$ cat src/rtl/chol_dot_seq.sv
// -----------------------------------------------------------------------------
// chol_dot_seq
//   Sequences one dot product at a time through an external multiply-accumulate
//   unit. The accumulator is preloaded from init, then each accepted operand
//   pair is presented to the MAC (addend = current accumulator) for
//   MAC_LATENCY+1 enabled cycles. The MAC result is captured back into the
//   accumulator. After len pairs the accumulator is offered as the result.
//   Only one product is in flight at any time.
//
// Ports
//   clk, rst_n           clock, asynchronous active-low reset
//   start, len, init     request a dot product of len pairs, accumulator seed
//   in_valid, in_ready   operand pair handshake (in_a, in_b signed 32-bit)
//   mac_clken            enable for the downstream MAC pipeline
//   mac_a, mac_b, mac_c  MAC operands; mac_c is the running accumulator
//   mac_out              MAC result a*b+c
//   res_valid, res_ready result handshake, res_data = final accumulator
//   busy                 high whenever the sequencer is not idle
// -----------------------------------------------------------------------------
module chol_dot_seq #(
  parameter int MAC_LATENCY = 4,
  parameter int LEN_W       = 8
) (
  input  logic                clk,
  input  logic                rst_n,
  input  logic                start,
  input  logic [LEN_W-1:0]    len,
  input  logic [63:0]         init,
  input  logic                in_valid,
  output logic                in_ready,
  input  logic signed [31:0]  in_a,
  input  logic signed [31:0]  in_b,
  output logic                mac_clken,
  output logic signed [31:0]  mac_a,
  output logic signed [31:0]  mac_b,
  output logic [63:0]         mac_c,
  input  logic [63:0]         mac_out,
  output logic                res_valid,
  input  logic                res_ready,
  output logic [63:0]         res_data,
  output logic                busy
);

  localparam int CNT_W = (MAC_LATENCY < 1) ? 1 : $clog2(MAC_LATENCY + 1);
  localparam logic [CNT_W-1:0] CNT_LAST = CNT_W'(MAC_LATENCY);

  typedef enum logic [1:0] {
    IDLE  = 2'd0,
    FETCH = 2'd1,
    WAIT  = 2'd2,
    DONE  = 2'd3
  } state_t;

  state_t              state_q, state_d;
  logic [63:0]         acc_q, acc_d;
  logic signed [31:0]  op_a_q, op_a_d;
  logic signed [31:0]  op_b_q, op_b_d;
  logic [CNT_W-1:0]    cnt_q, cnt_d;
  logic [LEN_W-1:0]    rem_q, rem_d;

  always_comb begin
    state_d = state_q;
    acc_d   = acc_q;
    op_a_d  = op_a_q;
    op_b_d  = op_b_q;
    cnt_d   = cnt_q;
    rem_d   = rem_q;
    case (state_q)
      IDLE: begin
        if (start) begin
          acc_d = init;
          if (len != '0) begin
            rem_d   = len;
            state_d = FETCH;
          end else begin
            // Empty product: the seed itself is the result.
            state_d = DONE;
          end
        end
      end
      FETCH: begin
        if (in_valid) begin
          op_a_d  = in_a;
          op_b_d  = in_b;
          cnt_d   = '0;
          state_d = WAIT;
        end
      end
      WAIT: begin
        // Operands and accumulator stay frozen so the MAC sees one stable
        // a*b+c for its whole latency; the result lands when cnt hits the end.
        cnt_d = cnt_q + 1'b1;
        if (cnt_q == CNT_LAST) begin
          acc_d   = mac_out;
          rem_d   = rem_q - 1'b1;
          state_d = (rem_q == LEN_W'(1)) ? DONE : FETCH;
        end
      end
      DONE: begin
        if (res_ready) state_d = IDLE;
      end
      default: state_d = IDLE;
    endcase
  end

  always_ff @(posedge clk or negedge rst_n) begin
    if (!rst_n) begin
      state_q <= IDLE;
      acc_q   <= '0;
      op_a_q  <= '0;
      op_b_q  <= '0;
      cnt_q   <= '0;
      rem_q   <= '0;
    end else begin
      state_q <= state_d;
      acc_q   <= acc_d;
      op_a_q  <= op_a_d;
      op_b_q  <= op_b_d;
      cnt_q   <= cnt_d;
      rem_q   <= rem_d;
    end
  end

  // Handshake outputs decode the state register only, so neither in_valid
  // nor res_ready can reach them combinationally.
  assign in_ready  = (state_q == FETCH);
  assign mac_clken = (state_q == WAIT);
  assign res_valid = (state_q == DONE);
  assign busy      = (state_q != IDLE);

  assign mac_a    = op_a_q;
  assign mac_b    = op_b_q;
  assign mac_c    = acc_q;
  assign res_data = acc_q;

endmodule

$ cat config.mk
export PLATFORM = asap7
export DESIGN_NAME = chol_dot_seq
export DESIGN_NICKNAME = d
export VERILOG_FILES = /design/src/rtl/chol_dot_seq.sv
export SDC_FILE = /design/constraint.sdc
export NUM_CORES = 1
export LEC_CHECK = 0
export BUFFER_PORTS_ARGS = -buffer_cell BUFx2_ASAP7_75t_R
export CAP_MARGIN = 5
export CORE_MARGIN = 2.5
export CORE_UTILIZATION = 45
export CORNER = WC
export CTS_BUF_LIST = BUFx8_ASAP7_75t_R
export CTS_CLUSTER_DIAMETER = 20
export CTS_CLUSTER_SIZE = 40
export DETAILED_ROUTE_END_ITERATION = 8
export PLACE_DENSITY_LB_ADDON = 0.3
export SLEW_MARGIN = 15
export SYNTH_ARGS = -nofsm -noshare
export SYNTH_HDL_FRONTEND = slang
export SYNTH_SLANG_ARGS = --single-unit
$ cat constraint.sdc
# times in ps, capacitances in fF
create_clock -name clk -period 425 [get_ports clk]
set_input_delay 63.75 -clock clk [delete_from_list [all_inputs] [get_ports clk]]
set_output_delay 63.75 -clock clk [all_outputs]
set_load 1 [all_outputs]
Yosys cells after proc, flatten, opt, wreduce, memory -nomap -nowiden
Index checks and enable logic that the tools add are counted.
W data, S select, Z words.
{"block": "word_totals", "register_bits": 141, "latchBits": 0, "romBits": 0, "in_bits": 205, "output_inout_bits": 196, "elab_cells": 44, "mem_count": 0, "ram_bits": 0}
{"block": "op_classes", "muxes": 16, "eq_ne": 10, "add_sub_neg": 2, "shifts": 0, "reduce_logical": 10, "mul": 0, "bitwise": 0, "div_mod_pow": 0, "order_cmp": 0}
{"op": "$mux W64", "count": 2}
{"op": "$pmux W64 S2", "count": 1}
{"op": "$mux W8", "count": 3}
{"op": "$pmux W8 S2", "count": 1}
{"op": "$mux W2", "count": 6}
{"op": "$eq A8 B1 Y1 const B", "count": 1}
{"op": "$pmux W2 S4", "count": 1}
{"op": "$reduce_and A4 Y1", "count": 2}
{"op": "$reduce_bool A8 Y1", "count": 1}
{"op": "$sub A8 B1 Y8 const B", "count": 1}
{"op": "$ne A2 B2 Y1 const B", "count": 3}
{"op": "$pmux W3 S2", "count": 1}
{"op": "$reduce_bool A2 Y1", "count": 3}
{"op": "$eq A2 B2 Y1 const B", "count": 2}
{"op": "$ne A2 B1 Y1 const B", "count": 2}
{"op": "$reduce_and A2 Y1", "count": 2}
{"op": "$add A3 B1 Y3 const B", "count": 1}
{"op": "$eq A3 B3 Y1 const B", "count": 1}
{"op": "$mux W3", "count": 1}
{"op": "$reduce_and A3 Y1", "count": 1}
{"op": "$eq A2 B1 Y1 const B", "count": 1}
{"op": "$logic_not A2 Y1", "count": 1}

Depth between registers and ports, before layout
Gate-level depths: netlist (run 1).
{"block": "depth", "word_depth": 4, "mapped_depth": 8, "mapped_depth_nobuf": 5}

Worst setup path after synthesis (run 1)
No wires, ideal clock.
{"block": "synth_path", "path_type": "reg-to-reg", "startpoint": "reg state_q[1]", "endpoint": "reg state_q[1]", "path_stages_with_launch": 8, "setup_ps": 39.6, "synth_period_minus_slack_ps": 383.0, "n_path_buf": 3, "arrival_time_ps": 343.5, "path_slack_ps": 42.0, "t_required_ps": 385.4, "path_cell_list": "DFFASRHQNx1 BUFx12f INVx2 BUFx2 BUFx3 AND4x1 AOI211x1 OAI22x1"}
{"block": "synth_via", "elab_chain_cells": 3, "word_cells_on_any_way": 10, "classes_between": "eq/ne (7); mux (1); reduce/logical (2)"}
{"element": "start, declared", "line": "54", "source": "state_t state_q, state_d;"}
{"element": "start signal, assigned", "line": "115", "source": "state_q <= state_d;"}
{"element": "$eq A2 B2 Y1 (tied with other cells)", "line": "68", "source": "case (state_q)"}
{"element": "$ne A2 B1 Y1 (no line) / $ne A2 B2 Y1 (equally long branches)"}
{"element": "$reduce_and A4 Y1 (no line)"}
Parallel ways exist; a longest one is shown, timed or not.
A chain may end at the register's enable or synchronous reset.

Worst setup path after layout (run 1)
{"block": "layout_path", "startpoint": "reg state_q[1]", "endpoint": "reg rem_q[0]"}
{"block": "layout_via", "elab_chain_cells": 3, "word_cells_on_any_way": 8, "classes_between": "eq/ne (4); mux (1); reduce/logical (3)"}
{"element": "$eq A2 B2 Y1 / $logic_not A2 Y1 (equally long branches)", "line": "68"}
{"element": "$ne A2 B1 Y1 (no line) (tied with other cells)"}
{"element": "$reduce_and A4 Y1 (no line)"}
{"element": "end signal, assigned", "line": "120", "source": "rem_q <= rem_d;"}
{"element": "end, declared", "line": "59", "source": "logic [LEN_W-1:0] rem_q, rem_d;"}
Parallel ways exist; a longest one is shown, timed or not.

==> results of run 1 <==
==> per-layer routing <==
metal	wire length (um)	vias up	share of wire (%)
M3	1450	857	39
M4	621	294	17
M2	1130	5095	31
M7	0	-	0
M1	-	3596	-
M6	0	0	0
M5	504	0	14
==> timing repair <==
item	in CTS	in global routing
pin swaps	0	2
setup endpoints to repair	3	26
setup buffers	5	4
resized for setup	10	13
hold buffers	1	1
hold endpoints to repair	10	24
==> cells by family (layout without fill, tap and decap cells) <==
logic type	count (synthesis)	count (layout)	share of synthesized area, %
other cells	1	141	0.0385
compound gates	289	289	24.2
buf+inv	269	611	14.5
simple gates	177	177	14.2
flops	141	141	47.1
==> synth_stat cells <==
master                   number  area share [%]
NAND2x1_ASAP7_75t_R           2            0.15
BUFx6f_ASAP7_75t_R            8             1.0
AO211x2_ASAP7_75t_R           1            0.21
BUFx2_ASAP7_75t_R           119             7.6
INVx2_ASAP7_75t_R             1           0.051
OR4x1_ASAP7_75t_R             3            0.27
NOR2x1_ASAP7_75t_R            2            0.15
AOI22x1_ASAP7_75t_R           3            0.39
AND5x1_ASAP7_75t_R            1            0.10
AND4x1_ASAP7_75t_R           11            0.99
AOI211x1_ASAP7_75t_R          2            0.31
NOR3x2_ASAP7_75t_R            1            0.26
AND3x1_ASAP7_75t_R           75             5.8
AO21x1_ASAP7_75t_R          197              15
OR2x2_ASAP7_75t_R             1           0.077
OA211x2_ASAP7_75t_R           2            0.21
DFFASRHQNx1_ASAP7_75t_R     141              47
AOI21x1_ASAP7_75t_R           6            0.62
OAI22x1_ASAP7_75t_R           7            0.90
OR3x1_ASAP7_75t_R             7            0.54
OA21x2_ASAP7_75t_R           68             6.1
AO32x1_ASAP7_75t_R            2            0.21
NOR2x2_ASAP7_75t_R            1            0.13
TIEHIx1_ASAP7_75t_R           1           0.039
BUFx3_ASAP7_75t_R             3            0.23
BUFx12f_ASAP7_75t_R           1            0.23
NAND2x2_ASAP7_75t_R           2            0.26
OR5x1_ASAP7_75t_R             2            0.21
INVx1_ASAP7_75t_R           137             5.3
OAI21x1_ASAP7_75t_R           1            0.10
AND2x2_ASAP7_75t_R           69             5.3
==> state kept, by name, summed over array words and instances, names as in the netlist <==
name,count
cnt_q,3
state_q,2
mac_a,32
mac_c,64
mac_b,32
rem_q,8
==> cell type report <==
cell class	count	area (um^2)
Tie cell	141	6.17
Fill cell	1449	95.5
Clock buffer	17	2.97
Tap cell	116	3.38
Multi-Input combinational cell	466	43.8
Timing Repair Buffer	441	34.0
Sequential cell	141	53.5
Inverter	138	6.11
Clock inverter	15	2.41
==> worst max-delay path, stage by stage (launching register included) <==
cell                     delay, ps
DFFASRHQNx1_ASAP7_75t_R        101
BUFx2_ASAP7_75t_R               46
NOR2x2_ASAP7_75t_R              19
AO32x2_ASAP7_75t_R              59
BUFx10_ASAP7_75t_R              52
AND3x1_ASAP7_75t_R              56
OA211x2_ASAP7_75t_R             44
==> power by group through the flow <==
stage,Sequential (W),Clock (W),Combinational (W)
CTS,0.000587,0.000264,0.00109
finish,0.000587,0.000262,0.00109
global placement,0.000595,0,0.00106
global route,0.000594,0.000276,0.00115
detailed placement,0.000596,0,0.00107
floorplan,0.000590,0,0.000804
==> path summary, 6_finish.rpt <==
| check | end | slack, ps | cells past startpoint |
|---|---|---|---|
| worst max-delay path | rem_q[0]$_DFFE_PN0P_ | 0.4 | 6 |
| max in group asynchronous | mac_a[12]$_DFFE_PN0P_ | 282 | 4 |
| worst min register to register | rem_q[5]$_DFFE_PN0P_ | 94 | 1 |
| min in group asynchronous | mac_c[10]$_DFFE_PN0P_ | 16 | 3 |
| worst max register to register | rem_q[0]$_DFFE_PN0P_ | 0.4 | 6 |
| worst min-delay path | rem_q[3]$_DFFE_PN0P_ | 5 | 3 |
==> stage by stage <==
stage	power, W	TNS [ps]	setup WS, ps
global route	0.00202	-8.20	-8.20
CTS	0.00194	0	0.507
global placement	0.00166	0	15.7
floorplan	0.00139	0	42.0
detailed placement	0.00167	0	13.7
finish	0.00194	0	0.394
==> reports/summary.log, run 1 <==
qor: outcome.status finished clean
qor: finish.area_growth 34.1%
qor: floorplan.fp.dieArea 436 um^2
qor: timing.hold_ws 5.28 ps
qor: floorplan.row_count 58
qor: hold_path.worstHoldPathType input pin to flop
qor: timing.final_hold_viol_count 0
qor: pwr.combinationalPowerShare 56.2%
qor: worst_setup_path.worstSetupStartpointType flop
qor: finish.post_route_cells_drive_above_1_share 45.8%
qor: grt.gr-usage-m4 6.31%
qor: pwr.max-vdd-ir-drop 6440 uV
qor: clocking.clockBufferDepth 2
qor: hold_path.min_from len[3]
qor: pwr.power-per-cell-area 12,700 mW/mm^2
qor: grt.grt_most_used_layer M2
qor: pwr.clkPwrFrac 13.5%
qor: clocking.numClockSinks 141
qor: timing.worst_pin_slew 186 ps
qor: timing.period_share 99.9%
qor: yosys.netlist_area 114 um^2
qor: floorplan.die_wd 20.9 um
qor: grt.gr-usage-m3 16.2%
qor: grt.grt_first_pass_wirelength 5300 um
qor: finish.antenna-diode-count 0
qor: worst_setup_path.crit_path_max_fanout 39
qor: placement.dpl.cell_count 1,431
qor: clocking.clk-insertion-delay-late 91 ps
qor: grt.first_global_vias 9,017
qor: floorplan.core-area 248 um^2
qor: drt.number_of_nets_with_antenna_violations_after_routing 0
qor: placement.finalWeightedCongestion 0.543
qor: finish.post_layout_nonfiller_instances 1,475
qor: worst_setup_path.critical_path.reg2reg.startpoint state_q[1]$_DFFE_PN0P_
qor: worst_setup_path.endpoint_kind flop
qor: run.max_cap_violations 0
qor: finish.most_used_cells_in_the_layout_excluding_fill_and_tap_cells BUFx2_ASAP7_75t_R (413), AO21x1_ASAP7_75t_R (197), DFFASRHQNx1_ASAP7_75t_R (141), TIEHIx1_ASAP7_75t_R (141), INVx1_ASAP7_75t_R (135)
qor: clocking.cts_root_buffer BUFx8_ASAP7_75t_R
qor: timing.clock.fmax 2360 MHz
qor: grt.groute.layer.m2.usage 19.3%
qor: yosys.yosys_warnings 1
qor: floorplan.io-pin-count 401
qor: worst_setup_path.cp-startpoint state_q[1]$_DFFE_PN0P_
qor: floorplan.initial_utilization 45.8%
qor: placement.number_of_input_and_output_port_buffers_inserted 400
qor: yosys.ys_ff_latch 141
qor: drt.via_count 9,842
qor: floorplan.die_height 20.9 um
qor: timing.maxSlewHeadroom 41.8%
qor: drt.dr.pass1.iters 4
qor: clocking.cts_inserted_buffers 17
qor: drt.post_detailed_route_drc_marker_count 0
qor: finish.nets 1,551
qor: finish.fin_util 61.5%
qor: placement.placed_area 145 um^2
qor: grt.grt_usage 9.79%
qor: yosys.yosysUniqueCellTypes 31
qor: clocking.cts.htree.levels 4
qor: pwr.netSwitchingFraction 37.4%
qor: finish.layout.cells.most_common BUFx2_ASAP7_75t_R
qor: grt.grt_overflow_total 0
qor: worst_setup_path.worst-endpoint-required 485 ps
qor: timing.maxSlewViolCount 0
qor: worst_setup_path.setup.worst_path.class flop to flop
qor: drt.post_drt_via_cell_ratio 6.67
qor: drt.drt-wirelength-per-cell 2.51 um
qor: placement.hpwl 2920 um
qor: finish.final_design_area_no_fill 152 um^2
qor: worst_setup_path.cp.arrival 484 ps
qor: pwr.net_switching_power 0.000724 W
qor: yosys.post_synth.cell_area_avg 0.129 um^2
qor: yosys.postSynthCellCount 877
qor: timing.setup_violations 0
qor: clocking.clk_transition_reported_paths 27 ps
qor: timing.min_period 425 ps
qor: clocking.cts_tree done
qor: timing.timing.clock.skew 6.73 ps
qor: drt.initial_drc_count 303
qor: grt.grt_max_degree 78
qor: yosys.fraction_of_the_yosys_area_taken_by_sequential_cells 47.1%
qor: pwr.p_seq_share 30.3%
qor: pwr.cellLeakagePower 1530 nW
qor: drt.post_route_wl 3700 um
qor: pwr.intPower 0.00121 W
Power figures use the tool's default switching activity.
==> run 2: changes to the inputs <==
- CORE_UTILIZATION: 45 -> 47
- CTS_BUF_LIST: BUFx8_ASAP7_75t_R -> unset
==> run 2 against run 1 <==
Compared with the run above:
- the flow now finishes with violations (setup timing)
- first-iteration DRC count up 46%
- non-clock buffer count is 136 higher
- largest power group unchanged
- worst setup slack worse by 9.0 ps
==> reports/summary.log, run 2 (synthesis gave the netlist of run 1 again) <==
qor: floorplan.io-pin-count 401 [unchanged]
qor: floorplan.fp.dieArea 422 um^2 [-3.2%]
qor: drt.initial_drc_count 443 [+46%]
qor: finish.fillers 1,220 [-16%]
qor: clocking.clk_transition_reported_paths 24 ps [-3 ps]
qor: placement.preCtsSetupSlack 0.944 ps [-12.8 ps]
qor: grt.grt_usage 10.5% [+0.72 points]
qor: finish.layout.cells.most_common BUFx2_ASAP7_75t_R
qor: worst_setup_path.critical_path.reg2reg.startpoint state_q[0]$_DFFE_PN0P_
qor: hold_path.min_path_cells 4 [+1]
qor: pwr.intPower 0.00130 W [+7.1%]
qor: drt.dr.pass1.iters 4 [unchanged]
qor: drt.m3_wirelength 1680 um [+16%]
qor: drt.post_detailed_route_drc_marker_count 0 [unchanged]
qor: placement.number_of_input_and_output_port_buffers_inserted 400 [unchanged]
qor: hold_path.worstHoldPathType input pin to flop
qor: pwr.power 0.00204 W [+5.3%]
qor: finish.post_route_cells_drive_above_1_share 50.8% [+5.0 points]
qor: pwr.power-per-cell-area 12,500 mW/mm^2 [-1.4%]
qor: finish.most_used_cells_in_the_layout_excluding_fill_and_tap_cells BUFx2_ASAP7_75t_R (543), AO21x1_ASAP7_75t_R (197), DFFASRHQNx1_ASAP7_75t_R (141), TIEHIx1_ASAP7_75t_R (141), INVx1_ASAP7_75t_R (135)
qor: drt.m4_length 617 um [-0.64%]
qor: floorplan.initial_utilization 48.5% [+2.6 points]
qor: grt.grt_overflow_total 0 [unchanged]
qor: timing.min_period 434 ps [+8.98 ps]
qor: timing.maxSlewViolCount 0 [unchanged]
qor: floorplan.die_wd 20.5 um [-1.6%]
qor: drt.post_route_wl 3840 um [+3.5%]
qor: clocking.clockBufferDepth 2 [unchanged]
qor: clocking.cts_inserted_buffers 17 [unchanged]
qor: pwr.clkPwrFrac 14.9% [+1.4 points]
qor: worst_setup_path.worstSetupStartpointType flop
qor: timing.totalNegativeSetupSlack -16.0 ps [-16.0 ps]
qor: timing.worst_pin_slew 191 ps [+4.71 ps]
qor: grt.first_global_vias 9,619 [+6.7%]
qor: drt.wl_m2 1120 um [-0.62%]
qor: floorplan.row_count 56 [-3.4%]
qor: drt.via_count 10,500 [+6.7%]
qor: worst_setup_path.crit_path_max_fanout 3 [-92%]
qor: floorplan.core-area 234 um^2 [-5.4%]
qor: grt.grt_max_degree 75 [-3.8%]
qor: outcome.failed_checks setup timing
qor: clocking.clk-insertion-delay-late 123 ps [+33 ps]
qor: hold_path.min_delay_worst_endpoint state_q[0]$_DFFE_PN0P_
qor: worst_setup_path.endpoint_kind primary output
qor: outcome.status finished with violations
qor: clocking.cts_tree done
qor: timing.final_hold_viol_count 0 [unchanged]
qor: finish.largest_register_ff_count 64 [unchanged]
qor: worst_setup_path.regToRegEndpoint mac_c[13]$_DFFE_PN0P_
qor: pwr.max-vdd-ir-drop 5060 uV [-21%]
qor: timing.hold_ws 3.54 ps [-1.73 ps]
qor: worst_setup_path.r2r_slack 3 ps [+3 ps]
qor: worst_setup_path.cp.arrival 370 ps [-114 ps]
qor: run.max_cap_violations 0 [unchanged]
qor: pwr.netSwitchingFraction 36.3% [-1.1 points]
qor: timing.timing.clock.skew 8.38 ps [+1.65 ps]
qor: finish.antenna-diode-count 0 [unchanged]
qor: timing.post-route-worst-setup-slack -8.59 ps [-8.98 ps]
qor: timing.rsz0062_at_grt yes
qor: drt.number_of_nets_with_antenna_violations_after_routing 0 [unchanged]
qor: floorplan.die_height 20.5 um [-1.6%]
qor: finish.final-seq-area 53.5 um^2 [unchanged]
qor: worst_setup_path.worst-endpoint-required 361 ps [-123 ps]
qor: finish.multi_input_comb_area 43.8 um^2 [about the same]
qor: clocking.cts.htree.levels 4 [unchanged]
qor: grt.grt_first_pass_wirelength 5610 um [+5.8%]
qor: placement.hpwl 2840 um [-2.8%]
qor: pwr.cellLeakagePower 1700 nW [+11%]
qor: pwr.p_seq_share 28.8% [-1.5 points]
qor: clocking.cts_root_buffer BUFx4_ASAP7_75t_R
qor: drt.drt-wirelength-per-cell 2.39 um [-4.9%]
qor: timing.setup_violations 3 [+3]
qor: worst_setup_path.setup.worst_path.class flop to primary output
qor: clocking.numClockSinks 141 [unchanged]
qor: pwr.combinationalPowerShare 56.3% [about the same]
qor: finish.area_growth 43.2%
qor: placement.finalWeightedCongestion 0.564 [+3.8%]
qor: drt.post_drt_via_cell_ratio 6.54 [-2.0%]
qor: pwr.net_switching_power 0.000740 W [+2.2%]
qor: timing.maxSlewHeadroom 40.3% [-1.5 points]
qor: timing.clock.fmax 2310 MHz [-2.1%]
qor: hold_path.min_from res_ready
qor: finish.nets 1,687 [+8.8%]
qor: worst_setup_path.ff2ff_path_depth 6 [unchanged]
qor: timing.period_share 102% [+2.1 points]
## run 2: changes by cell type in the layout (fill, tap and decap cells not counted), moves of 3 or more
cell | previous run | this run
BUFx2_ASAP7_75t_R | 413 | 543
BUFx10_ASAP7_75t_R | 1 | 20
BUFx8_ASAP7_75t_R | 18 | 4
BUFx12f_ASAP7_75t_R | 0 | 3
BUFx4_ASAP7_75t_R | 1 | 4
BUFx5_ASAP7_75t_R | 4 | 1
INVx2_ASAP7_75t_R | 4 | 1
## run 2: layout make-up
| cell class | instances | share of cell area (%) |
|---|---|---|
| timing repair buffer | 577 | 27.3 |
| tap | 112 | 2.01 |
| tie | 141 | 3.79 |
| sequential | 141 | 32.9 |
| clock buffer | 22 | 2.66 |
| multi-input combinational | 466 | 26.9 |
| inverter | 138 | 3.80 |
| clock inverter | 9 | 0.681 |
## run 2: worst max-delay path by stage
| stage | cells after the start | startpoint | endpoint |
|---|---|---|---|
| final | 5 | state_q[0]$_DFFE_PN0P_ | in_ready |
| after global routing | 5 | state_q[0]$_DFFE_PN0P_ | in_ready |
| after CTS | 3 | state_q[0]$_DFFE_PN0P_ | res_valid |
| after detailed placement | 6 | state_q[1]$_DFFE_PN0P_ | rem_q[7]$_DFFE_PN0P_ |
| after global placement | 6 | state_q[1]$_DFFE_PN0P_ | rem_q[7]$_DFFE_PN0P_ |
| after floorplan | 7 | state_q[1]$_DFFE_PN0P_ | state_q[1]$_DFFE_PN0P_ |
## run 2: timing repair
item                                   CTS  global route
setup endpoints to repair                8            67
setup buffers                           11             3
cloned                                   3             0
hold buffers                            90            39
pin swaps                                2             3
endpoints found under the hold margin  149            39
## run 2: power by group through the flow
stage / sequential, W / combinational (W) / clock (W)
2_1_floorplan: 0.000590 / 0.000804 / 0
3_3_place_gp: 0.000592 / 0.00107 / 0
3_5_place_dp: 0.000594 / 0.00108 / 0
4_1_cts: 0.000586 / 0.00114 / 0.000307
5_1_grt: 0.000593 / 0.00121 / 0.000317
6_report: 0.000586 / 0.00115 / 0.000304
## run 2: routing by layer
| metal | part of all wire [%] | vias to the layer above | global-route usage, % |
|---|---|---|---|
| M7 | 0 | - | 0 |
| M6 | 0 | 0 | 0 |
| M5 | 11 | 0 | 7.44 |
| M4 | 16 | 260 | 6.89 |
| M3 | 44 | 980 | 18.4 |
| M2 | 29 | 5399 | 19.8 |
| M1 | - | 3867 | - |
## run 2: critical path: stages (launching register included)
cell,delay (ps)
DFFASRHQNx1_ASAP7_75t_R,113
BUFx3_ASAP7_75t_R,45
INVx2_ASAP7_75t_R,14
BUFx6f_ASAP7_75t_R,23
AND2x4_ASAP7_75t_R,27
BUFx6f_ASAP7_75t_R,23
## run 2: through the flow
step                cell area (um^2)  std cells  util [%]
finish                           163       1606      69.4
detailed placement               145       1429      61.9
global placement                 145       1429      61.9
floorplan                        120       1017         -
global route                     163       1606      69.4
CTS                              159       1564      68.0
